## src/rtl/csel_adder_pipe.sv

```systemverilog
// Two-stage pipelined carry-select adder/subtractor with valid/ready on both sides.
// Stage 1 registers both per-block candidate sums; stage 2 resolves the select chain.
module csel_adder_pipe #(
  parameter int WIDTH = 32,
  parameter int BLOCK = 8
) (
  input  logic             clk,
  input  logic             rst,
  input  logic             in_valid,
  output logic             in_ready,
  input  logic [WIDTH-1:0] a,
  input  logic [WIDTH-1:0] b,
  input  logic             cin,
  input  logic             sub,
  output logic             out_valid,
  input  logic             out_ready,
  output logic [WIDTH-1:0] sum,
  output logic             cout,
  output logic             ovf,
  output logic             zero
);

  localparam int NBLK = (BLOCK > 0) ? WIDTH / BLOCK : 1;

  generate
    if (BLOCK < 1 || WIDTH < 1 || (WIDTH % BLOCK) != 0) begin : g_bad_params
      $error("csel_adder_pipe: WIDTH must be a positive multiple of BLOCK");
    end
  endgenerate

  logic [WIDTH-1:0] beff;
  logic             ceff;

  assign beff = b ^ {WIDTH{sub}};
  assign ceff = sub | cin;

  logic [BLOCK:0] cand0_next [NBLK];
  logic [BLOCK:0] cand1_next [NBLK];
  logic [BLOCK:0] cand0_reg  [NBLK];
  logic [BLOCK:0] cand1_reg  [NBLK];
  logic           ceff_reg;
  logic           a_msb_reg;
  logic           b_msb_reg;
  logic           s1_v;
  logic           s2_v;
  logic           s1_en;
  logic           s2_en;

  // Both candidates per block come from the same operand slice; only carry-in differs.
  generate
    for (genvar gi = 0; gi < NBLK; gi++) begin : g_blk
      assign cand0_next[gi] = {1'b0, a[gi*BLOCK +: BLOCK]} + {1'b0, beff[gi*BLOCK +: BLOCK]};
      assign cand1_next[gi] = {1'b0, a[gi*BLOCK +: BLOCK]} + {1'b0, beff[gi*BLOCK +: BLOCK]}
                              + {{BLOCK{1'b0}}, 1'b1};
    end
  endgenerate

  assign s2_en     = ~s2_v | out_ready;
  assign s1_en     = ~s1_v | s2_en;
  assign in_ready  = s1_en;
  assign out_valid = s2_v;

  always_ff @(posedge clk or posedge rst) begin
    if (rst) begin
      s1_v      <= 1'b0;
      ceff_reg  <= 1'b0;
      a_msb_reg <= 1'b0;
      b_msb_reg <= 1'b0;
      for (int k = 0; k < NBLK; k++) begin
        cand0_reg[k] <= '0;
        cand1_reg[k] <= '0;
      end
    end else if (s1_en) begin
      s1_v <= in_valid;
      if (in_valid) begin
        ceff_reg  <= ceff;
        a_msb_reg <= a[WIDTH-1];
        b_msb_reg <= beff[WIDTH-1];
        for (int k = 0; k < NBLK; k++) begin
          cand0_reg[k] <= cand0_next[k];
          cand1_reg[k] <= cand1_next[k];
        end
      end
    end
  end

  logic [WIDTH-1:0] sum_next;
  logic             carry_next;
  logic [BLOCK:0]   pick;
  logic             ovf_next;
  logic             zero_next;

  // Ripple the block select from ceff up through the registered candidates.
  always_comb begin
    sum_next   = '0;
    carry_next = ceff_reg;
    pick       = '0;
    for (int k = 0; k < NBLK; k++) begin
      pick = carry_next ? cand1_reg[k] : cand0_reg[k];
      sum_next[k*BLOCK +: BLOCK] = pick[BLOCK-1:0];
      carry_next = pick[BLOCK];
    end
  end

  assign ovf_next  = (a_msb_reg == b_msb_reg) & (sum_next[WIDTH-1] != a_msb_reg);
  assign zero_next = ~|sum_next;

  always_ff @(posedge clk or posedge rst) begin
    if (rst) begin
      s2_v <= 1'b0;
      sum  <= '0;
      cout <= 1'b0;
      ovf  <= 1'b0;
      zero <= 1'b0;
    end else begin
      if (s2_en) begin
        s2_v <= s1_v;
      end
      if (s2_en && s1_v) begin
        sum  <= sum_next;
        cout <= carry_next;
        ovf  <= ovf_next;
        zero <= zero_next;
      end
    end
  end

endmodule

```

## config.mk

```make
export PLATFORM = asap7
export DESIGN_NAME = csel_adder_pipe
export DESIGN_NICKNAME = d
export VERILOG_FILES = /design/src/rtl/csel_adder_pipe.sv
export SDC_FILE = /design/constraint.sdc
export NUM_CORES = 1
export LEC_CHECK = 0
export ABC_AREA = 1
export BUFFER_PORTS_ARGS = -buffer_cell BUFx3_ASAP7_75t_R
export CORE_MARGIN = 1
export CORE_UTILIZATION = 25
export CORNER = BC
export CTS_CLUSTER_SIZE = 40
export DETAILED_ROUTE_END_ITERATION = 10
export GPL_ROUTABILITY_DRIVEN = 1
export PLACE_DENSITY = 0.54
export SLEW_MARGIN = 20
export SYNTH_ARGS = -nofsm -noshare
export SYNTH_HDL_FRONTEND = slang
export SYNTH_SLANG_ARGS = --single-unit
```

## constraint.sdc

```tcl
# times in ps, capacitances in fF
create_clock -name clk -period 270 [get_ports clk]
set_input_delay 54 -clock clk [delete_from_list [all_inputs] [get_ports clk]]
set_output_delay 54 -clock clk [all_outputs]
set_load 2 [all_outputs]
```

### After elaboration in Yosys (flattened, before gate mapping)

Cells that the tools add are included.
Widths: inputs -> output; s select.

* register bits after elaboration: 112
* input bits: 70
* logic and storage cells: 42

* $add $sub $neg: 8
* equal/unequal tests: 2
* mux-type cells: 4
* bitwise gates (word level): 7
* reduce and logical (&&, ||, !) cells: 4

Operator list (number)
* $add 8x8->9: 4
* $add 9x1->9 const B: 4
* $mux 9: 4
* $reduce_or 32->1: 1
* $xor 32x32->32: 1
* $or 1x1->1: 3
* $not 1->1: 2
* $reduce_and 2->1: 1
* $and 1x1->1: 1
* $eq 1x1->1: 1
* $logic_and 1x1->1: 1
* $logic_not 1->1: 1
* $ne 1x1->1: 1

### Longest topological paths before layout

Gate-level depths: netlist of run 1.

* depth after elaboration: 6
* mapped depth: 15
* gate-level depth less buffers: 14

### Worst setup path before layout of run 1

No wires, ideal clock.

* path kind: input port to flip-flop
* start: input sub
* end: register cand1_reg[7] in the netlist's numbering
* arrival: 265.7 ps
* required time: 255.2 ps
* path slack: -10.6 ps
* stages on the path: 15
* buffers on the path: 1
* path through: BUFx6f -> XOR2x2 -> AND2x2 -> INVx1 -> FAx1 -> INVx1 -> XOR2x1 -> INVx1 -> AND2x2 -> NAND2x2 -> NOR2x2 -> NAND2x1 -> OAI21x1 -> NOR2x1 -> NOR2x1

* word-level cells in the longest chain between the ends: 3

Ends and longest elaborated chain
* from (decl): RTL line 14 `input logic sub,`
* $xor 32x32->32: RTL line 34 `assign beff = b ^ {WIDTH{sub}};`
* $add 8x8->9: RTL line 53 `assign cand1_next[gi] = {1'b0, a[gi*BLOCK +: BLOCK]} + {1'b0, beff[gi*BLOCK +: BLOCK]}`
* $add 9x1->9: RTL line 54 `+ {{BLOCK{1'b0}}, 1'b1};`
* to (signal, indexed assignment): RTL line 81 `cand1_reg[k] <= cand1_next[k];`
* to (decl): RTL line 40 `logic [BLOCK:0] cand1_reg [NBLK];`

No other way between the ends.
A chain may end at the register's enable or synchronous reset.

### Worst setup path after layout of run 1

* start: input sub
* end: register cand1_reg[34] in the netlist's numbering

Same word-level chain as after synthesis.

==> results of run 1 <==
-- report_power, final --
| group | leakage [nW] | switching, mW | total (mW) | internal, mW |
|---|---|---|---|---|
| sequential | 13.0 | 0.110 | 0.926 | 0.817 |
| combinational | 66.0 | 0.763 | 1.48 | 0.712 |
| clock | 2.19 | 0.218 | 0.443 | 0.225 |
| total | 81.2 | 1.09 | 2.84 | 1.75 |
-- final cells by class --
cell class                 count  share of cell area
sequential                   112              0.2858
inverter                     131             0.03994
clock buffer                  12             0.01492
clock inverter                 3            0.001865
timing repair buffer         221              0.1337
tie                          112             0.03298
multi-input combinational    629              0.4594
tap                          160             0.03141
-- path summary, 6_finish.rpt --
path	to	startpoint	slack [ps]
max in group asynchronous	cand1_reg[23]$_DFFE_PP0P_	rst	166
worst min-delay path	out_valid$_DFFE_PP0P_	out_ready	14
min in group asynchronous	sum[4]$_DFFE_PP0P_	rst	29
worst min register to register	cand0_reg[30]$_DFFE_PP0P_	cand0_reg[30]$_DFFE_PP0P_	38
worst max-delay path	cand1_reg[34]$_DFFE_PP0P_	sub	17
worst max register to register	zero$_DFFE_PP0P_	ceff_reg$_DFFE_PP0P_	29
-- cells by family after synthesis --
logic type | Yosys count | synth area share
flops | 112 | 0.3566
simple gates | 305 | 0.2428
other cells | 1 | 0.0003674
buf+inv | 160 | 0.07176
fa+ha+maj | 3 | 0.005143
compound gates | 230 | 0.1995
xor+xnor | 91 | 0.1238
-- synthesized netlist by cell type (all sizes together), types with 2 or more instances --
master / count
NOR2: 147
INV: 131
DFFASRHQN: 112
AO21: 108
NAND2: 84
XOR2: 74
OAI21: 60
AND2: 40
AOI21: 37
BUF: 29
XNOR2: 17
OA21: 13
AND3: 11
NAND3: 11
NOR3: 5
AO221: 3
AO22: 3
FA: 3
OAI22: 3
OR3: 3
OA211: 2
OR2: 2
-- cells in the final DEF (no fill, tap or decap), types with 3 or more instances in the layout --
master	Yosys	final
BUFx3	4	212
NOR2x1	143	143
INVx1	125	122
DFFASRHQNx1	112	112
TIEHIx1	1	112
AO21x1	107	107
NAND2x1	75	75
XOR2x2	67	67
OAI21x1	60	60
AOI21x1	37	37
AND2x2	40	36
XNOR2x2	14	14
OA21x2	13	13
AND3x1	11	11
NAND3x1	10	10
BUFx8	0	10
NAND2x2	9	9
BUFx6f	2	9
XOR2x1	7	7
INVx2	5	6
AND2x4	0	4
INVx4	1	4
NOR2x2	4	4
NOR3x1	4	4
XNOR2x1	3	3
OR3x1	3	3
AO22x1	3	3
OAI22x1	3	3
AO221x1	3	3
FAx1	3	3
-- per-layer routing --
| metal | GRT usage | share of wire |
|---|---|---|
| M2 | 0.1356 | 0.48 |
| M3 | 0.09271 | 0.42 |
| M4 | 0.01416 | 0.059 |
| M5 | 0.01896 | 0.038 |
| M6 | 0 | 0 |
| M7 | 0 | 0 |
-- through the flow --
stage                     cell area, um2  hold slack (ps)  power, mW  utilization  instances
after global placement             146.1            37.28      2.429       0.3107       1365
after detailed placement           146.1            37.70      2.437       0.3107       1365
after global routing               148.6            11.32      2.968       0.3160       1380
final                              148.6            14.16      2.844       0.3160       1380
after floorplan                    124.2            35.87      2.046            -       1013
after CTS                          148.6            11.47      2.877       0.3160       1380
==> results.cfg, run 1 <==
[die]
die_width_um = 23.82
io_pins = 107
core_um2 = 470.1
initial_core_util = 0.2533
die_y_um = 23.82
rows = 80
die-area_um2 = 567.5

[timing]
worstMarginPinSlew_ps = 119.0
finClkSkew_ps = 3.131
setup_violations = 0
slew_violations = 0
worst_slack_ps = 17.15
setup_tns_ps = 0
finalCritPeriodShare = 0.9365
finalCriticalPeriod_ps = 252.8
rsz0062_at_grt = no
timing.slew.headroom = 0.6280
max_freq_ghz = 3.955
hold_viol = 0

[placement]
place_congestion = 0.5384
dp_hpwl_mm = 2.026
pre_cts_ws_ps = -29.12
io_buffers = 106

[final_layout]
drive_gt1_frac = 0.3279
regArea_um2 = 42.46
area_growth_pct = 24.77
fin_nets = 1289
n_antenna_cell = 0
fillerInstances = 2272
multi_input_area_um2 = 68.25

[worst_setup_path]
critPathRequiredTime_ps = 299
startpoint_type = input port
crit_path_top_delay_cell = XNOR2x2
critPathBufInv = 3
cp_top_family = buffers and inverters
cpMostUsedCell = BUFx3
endpoint_kind = flip-flop
cp.arrival_ps = 282
path_depth = 13
reg2reg_depth = 11
slowest_delay_ps = 31
path_cells = BUFx3 -> BUFx3 -> BUFx3 -> XNOR2x1 -> NAND2x1 -> AOI21x1 -> OAI21x1 -> XNOR2x2 -> NAND2x2 -> NOR2x2 -> NAND3x1 -> NAND2x1 -> AOI21x1
worstPathMaxFanout = 12
path_class = input port to flip-flop

[clock_network]
cts_buffer_depth = 2
cts_buffers = 9
clock-sinks = 112
holdBufCountCts = 0
htree_levels = 3
postCtsSetupBuffers = 0
cts_tree = built
clock-root-buffer = BUFx8
ctsResizeCount = 0
worstSkewPairLatency_ps = 44
clkTransAtPathRegs_ps = 15

[grt]
grtUsageTotal = 0.05290
gr-total-overflow = 0
grt_max_degree = 44
grt_pass1_wl_mm = 3.832
grt_pass1_vias = 7539

[routing]
first_iter_violations = 103
drt-total-wl_mm = 2.367
route.m4.wl_um = 140
wl_m3_mm = 1.005
vias_per_cell = 5.671
wl_per_cell_um = 1.715
num_vias = 7826
ant_nets = 0
drtPass1Iterations = 3
m2Wirelength_mm = 1.131
drc = 0

[synthesis]
seq_area_frac_synth = 0.3566
synth_area_um2 = 119.1
ys_ff_latch = 112
yosysTopAreaCell = DFFASRHQNx1
synthDistinctLibCells = 38
synth-main-ff-cell = DFFASRHQNx1
yosysWarnings = 1
avgSynthCellArea_um2 = 0.1320
synth_cells = 902
synth.area.top_cells = DFFASRHQNx1 (36%), NOR2x1 (11%), XOR2x2 (9.0%)
synthArstFlopShare = 1.000
synth.top_cell.area_share = 0.3566

[pwr]
leakage_nw = 81.19
powerDensity_nw_per_um2 = 19150
vdd_drop_max_mv = 5.070

[min_path]
holdCritPathClass = input port to flip-flop
hold_path_depth = 2

[flow_run]
drv_cap = 0

[run_status]
status = complete, no violations
(Power assumes the default switching activity.)
==> inputs of run 2 (changes only) <==
--- a/config.mk
+++ b/config.mk
@@ -7,13 +7,15 @@
 export LEC_CHECK = 0
 export ABC_AREA = 1
 export BUFFER_PORTS_ARGS = -buffer_cell BUFx3_ASAP7_75t_R
+export CELL_PAD_IN_SITES_DETAIL_PLACEMENT = 1
+export CELL_PAD_IN_SITES_GLOBAL_PLACEMENT = 1
 export CORE_MARGIN = 1
 export CORE_UTILIZATION = 25
 export CORNER = BC
 export CTS_CLUSTER_SIZE = 40
 export DETAILED_ROUTE_END_ITERATION = 10
 export GPL_ROUTABILITY_DRIVEN = 1
-export PLACE_DENSITY = 0.54
+export PLACE_DENSITY = 0.62
 export SLEW_MARGIN = 20
 export SYNTH_ARGS = -nofsm -noshare
 export SYNTH_HDL_FRONTEND = slang
==> constraint.sdc (replaced) <==
# times in ps, capacitances in fF
create_clock -name clk -period 270 [get_ports clk]
set_input_delay 54 -clock clk [delete_from_list [all_inputs] [get_ports clk]]
set_output_delay 54 -clock clk [all_outputs]
set_load 10 [all_outputs]
==> results.cfg, run 2 (same netlist as run 1, synthesis figures left out) <==
[final_layout]
fin_nets = 1284
fillerInstances = 2695
drive_gt1_frac = 0.3240
n_antenna_cell = 0
mostFrequentLayoutCell = BUFx3
layout_common_cells = BUFx3 (208), NOR2x1 (143), INVx1 (122)
fin_util = 0.3140
area_growth_pct = 23.98

[die]
io_pins = 107
die_width_um = 23.82
die_y_um = 23.82
core_um2 = 470.1
rows = 80
initial_core_util = 0.2533
die-area_um2 = 567.5

[placement]
place_congestion = 0.5270
dp_hpwl_mm = 2.104
io_buffers = 106

[timing]
setup_violations = 0
max_freq_ghz = 3.996
finalCriticalPeriod_ps = 250.2
rsz0062_at_grt = no
finClkSkew_ps = 3.344
worstMarginPinSlew_ps = 131.7
timing.slew.headroom = 0.5884
finalCritPeriodShare = 0.9267
setup_tns_ps = 0
slew_violations = 0
hold_viol = 0

[grt]
grtUsageTotal = 0.05440
grt_max_degree = 53
grt_pass1_vias = 7715
gr-total-overflow = 0
grt_pass1_wl_mm = 3.964

[clock_network]
clock-root-buffer = BUFx8
ctsResizeCount = 0
cts_buffer_depth = 2
postCtsSetupBuffers = 0
holdBufCountCts = 0
cts_buffers = 9
worstSkewPairLatency_ps = 44
clkTransAtPathRegs_ps = 14
cts_tree = built
clock-sinks = 112
htree_levels = 3

[worst_setup_path]
startpoint_type = input port
path_cells = BUFx3 -> BUFx3 -> BUFx3 -> XOR2x2 -> NOR2x1 -> NOR2x1 -> INVx2 -> NOR2x1 -> NAND2x1 -> OAI21x1 -> XOR2x1 -> AND2x2 -> AOI21x1 -> NAND2x2
cp.arrival_ps = 279
critPathRequiredTime_ps = 299
slowest_delay_ps = 26
worstPathMaxFanout = 9
crit_path_top_delay_cell = XOR2x2
path_class = input port to flip-flop
endpoint_kind = flip-flop

[pwr]
powerDensity_nw_per_um2 = 20490
leakage_nw = 80.31
vdd_drop_max_mv = 6.424

[routing]
wl_m3_mm = 1.039
wl_per_cell_um = 1.774
drt-total-wl_mm = 2.436
vias_per_cell = 5.675
drc = 0
drtPass1Iterations = 4
num_vias = 7792
route.m4.wl_um = 149
ant_nets = 0
first_iter_violations = 119
m2Wirelength_mm = 1.179

[run_status]
status = complete, no violations

[min_path]
holdCritPathClass = input port to flip-flop

[flow_run]
drv_cap = 0
run 2: layout make-up:
cell class,instances,area (um2),share of cell area
Multi-Input combinational cell,629,68.25,0.4624
Tap cell,160,4.666,0.03161
Tie cell,112,4.899,0.03319
Clock inverter,3,0.2333,0.001580
Timing Repair Buffer,216,19.36,0.1312
Inverter,131,5.934,0.04020
Sequential cell,112,42.46,0.2876
Clock buffer,10,1.808,0.01225
run 2: power breakdown:
group	total, mW	internal [mW]	leakage [nW]	switching (mW)
Combinational	1.71	0.718	65.5	0.989
Clock	0.390	0.182	1.76	0.208
Sequential	0.927	0.817	13.0	0.110
Total	3.02	1.72	80.3	1.31
run 2: per-layer routing:
| layer | vias up | share of wire | global-route usage |
|---|---|---|---|
| M7 | - | 0 | 0 |
| M6 | 0 | 0 | 0 |
| M5 | 0 | 0.028 | 0.01390 |
| M4 | 59 | 0.061 | 0.01733 |
| M3 | 220 | 0.43 | 0.09533 |
| M2 | 4202 | 0.48 | 0.1417 |
| M1 | 3311 | - | - |
run 2: worst paths after layout:
kind,cells after the start,slack (ps),from,end
setup / recovery,14,20,sub,cand1_reg[35]$_DFFE_PP0P_
max in group asynchronous,3,195,rst,cand0_reg[5]$_DFFE_PP0P_
min in group asynchronous,2,16,rst,sum[4]$_DFFE_PP0P_
setup reg to reg,11,25,ceff_reg$_DFFE_PP0P_,zero$_DFFE_PP0P_
hold / removal,2,15,out_ready,out_valid$_DFFE_PP0P_
hold reg to reg,1,38,cand1_reg[29]$_DFFE_PP0P_,cand1_reg[29]$_DFFE_PP0P_
run 2: through the flow:
| stage | worst slack (ps) | std cells | hold WS, ps | power, mW | instance area [um2] |
|---|---|---|---|---|---|
| final | 19.78 | 1373 | 15.40 | 3.025 | 147.6 |
| after global routing | 12.18 | 1373 | 12.81 | 3.154 | 147.6 |
| after CTS | 20.32 | 1373 | 12.77 | 3.062 | 147.6 |
| after detailed placement | -25.44 | 1360 | 37.87 | 2.673 | 145.6 |
| after global placement | -20.88 | 1360 | 37.21 | 2.659 | 145.6 |
| after floorplan | -6.022 | 1013 | 35.87 | 2.271 | 124.2 |
run 2: critical path: cells and delay by family:
| kind | cells | cell delay (ps) |
|---|---|---|
| buf+inv | 4 | 74 |
| xor+xnor | 2 | 48 |
| compound gates | 2 | 23 |
| simple gates | 6 | 73 |
==> inputs of run 3 (changes only) <==
--- a/config.mk
+++ b/config.mk
@@ -12,7 +12,7 @@
 export CORE_MARGIN = 1
 export CORE_UTILIZATION = 25
 export CORNER = BC
-export CTS_CLUSTER_SIZE = 40
+export CTS_BUF_LIST = BUFx8_ASAP7_75t_R
 export DETAILED_ROUTE_END_ITERATION = 10
 export GPL_ROUTABILITY_DRIVEN = 1
 export PLACE_DENSITY = 0.62
==> results.cfg, run 3 (same netlist as run 1, synthesis figures left out) <==
[timing]
finClkSkew_ps = 3.314
finalCritPeriodShare = 0.9261
worstMarginPinSlew_ps = 131.7
rsz0062_at_grt = no
finalCriticalPeriod_ps = 250.0
timing.slew.headroom = 0.5883
setup_tns_ps = 0
hold_viol = 0
max_freq_ghz = 3.999
slew_violations = 0
setup_violations = 0

[routing]
drc = 0
vias_per_cell = 5.676
route.m4.wl_um = 150
drtPass1Iterations = 4
num_vias = 7793
drt-total-wl_mm = 2.438
m2Wirelength_mm = 1.179
wl_per_cell_um = 1.776
wl_m3_mm = 1.040
first_iter_violations = 110
ant_nets = 0

[pwr]
sw_frac_of_total = 0.4355
powerDensity_nw_per_um2 = 20360
leakage_nw = 80.11
vdd_drop_max_mv = 6.425
combPwrFrac = 0.569
p_seq_frac = 0.309
pwr-share-clk = 0.122
power.switching_mw = 1.307
intPower_mw = 1.694

[final_layout]
mostFrequentLayoutCell = BUFx3
fillerInstances = 2694
drive_gt1_frac = 0.3240
final_area_um2 = 147.4
layout_common_cells = BUFx3 (208), NOR2x1 (143), INVx1 (122)
n_antenna_cell = 0
fin_nets = 1284
area_growth_pct = 23.83

[worst_setup_path]
path_depth = 14
endpoint_kind = flip-flop
reg2reg_depth = 11
critPathRequiredTime_ps = 299
path_cells = BUFx3 -> BUFx3 -> BUFx3 -> XOR2x2 -> NOR2x1 -> NOR2x1 -> INVx2 -> NOR2x1 -> NAND2x1 -> OAI21x1 -> XOR2x1 -> AND2x2 -> AOI21x1 -> NAND2x2
path_class = input port to flip-flop
startpoint_type = input port
crit_path_top_delay_cell = XOR2x2
cp.arrival_ps = 279
slowest_delay_ps = 26
worstPathMaxFanout = 9
critPathBufInv = 4
cp_top_family = buffers and inverters

[clock_network]
ctsResizeCount = 0
holdBufCountCts = 0
clkTransAtPathRegs_ps = 14
worstSkewPairLatency_ps = 44
clock-sinks = 112
cts_buffer_depth = 2
postCtsSetupBuffers = 0
htree_levels = 3
clock-root-buffer = BUFx8
cts_buffers = 9
cts_tree = built

[placement]
io_buffers = 106
dp_hpwl_mm = 2.104
place_congestion = 0.5270
dpl_cell_area_um2 = 145.6

[grt]
grt_use_m3 = 0.09533
grt_pass1_vias = 7710
use_m4 = 0.01733
grtUsageTotal = 0.05442
grt_pass1_wl_mm = 3.964
grt_max_degree = 53
use_m2 = 0.1417
busiest_layer = M2
gr-total-overflow = 0

[die]
rows = 80
io_pins = 107
initial_core_util = 0.2533
die_y_um = 23.82
die-area_um2 = 567.5
core_um2 = 470.1
die_width_um = 23.82

[run_status]
status = complete, no violations

[flow_run]
drv_cap = 0

[min_path]
holdCritPathClass = input port to flip-flop
hold_path_depth = 2
## run 3: final timing paths
path	slack, ps	from	end
max	20	sub	cand1_reg[35]$_DFFE_PP0P_
min	15	out_ready	out_valid$_DFFE_PP0P_
max reg2reg	25	ceff_reg$_DFFE_PP0P_	zero$_DFFE_PP0P_
min reg2reg	38	cand0_reg[25]$_DFFE_PP0P_	cand0_reg[25]$_DFFE_PP0P_
max in group asynchronous	193	rst	cand0_reg[5]$_DFFE_PP0P_
min in group asynchronous	16	rst	sum[4]$_DFFE_PP0P_
## run 3: area by class of cell
class	instances	area, um2	area share
Inverter	131	5.934	0.04025
Multi-Input combinational cell	629	68.25	0.4629
Clock buffer	9	1.575	0.01068
Timing Repair Buffer	216	19.36	0.1313
Clock inverter	4	0.2916	0.001978
Tap cell	160	4.666	0.03165
Tie cell	112	4.899	0.03323
Sequential cell	112	42.46	0.2880
## run 3: per-stage QoR
step                      std cells  hold WS (ps)  total power, mW  setup slack [ps]    util
after floorplan                1013         35.87            2.271            -6.022       -
after global placement         1360         37.21            2.659            -20.88  0.3097
after detailed placement       1360         37.87            2.673            -25.44  0.3097
after CTS                      1373         12.77            3.038             20.32  0.3136
after global routing           1373         12.71            3.130             12.25  0.3136
final                          1373         15.35            3.001             19.95  0.3136
## run 3: per-layer routing
layer	vias up	part of all wire
M2	4203	0.48
M7	-	0
M6	0	0
M5	0	0.027
M4	61	0.062
M1	3311	-
M3	218	0.43
## run 3: power by group through the flow
stage                     sequential (mW)  clock, mW  combinational, mW
final                               0.927      0.367               1.71
after global routing                0.938      0.393               1.80
after detailed placement            0.943          0               1.73
after floorplan                     0.935          0               1.34
after CTS                           0.930      0.377               1.73
after global placement              0.940          0               1.72
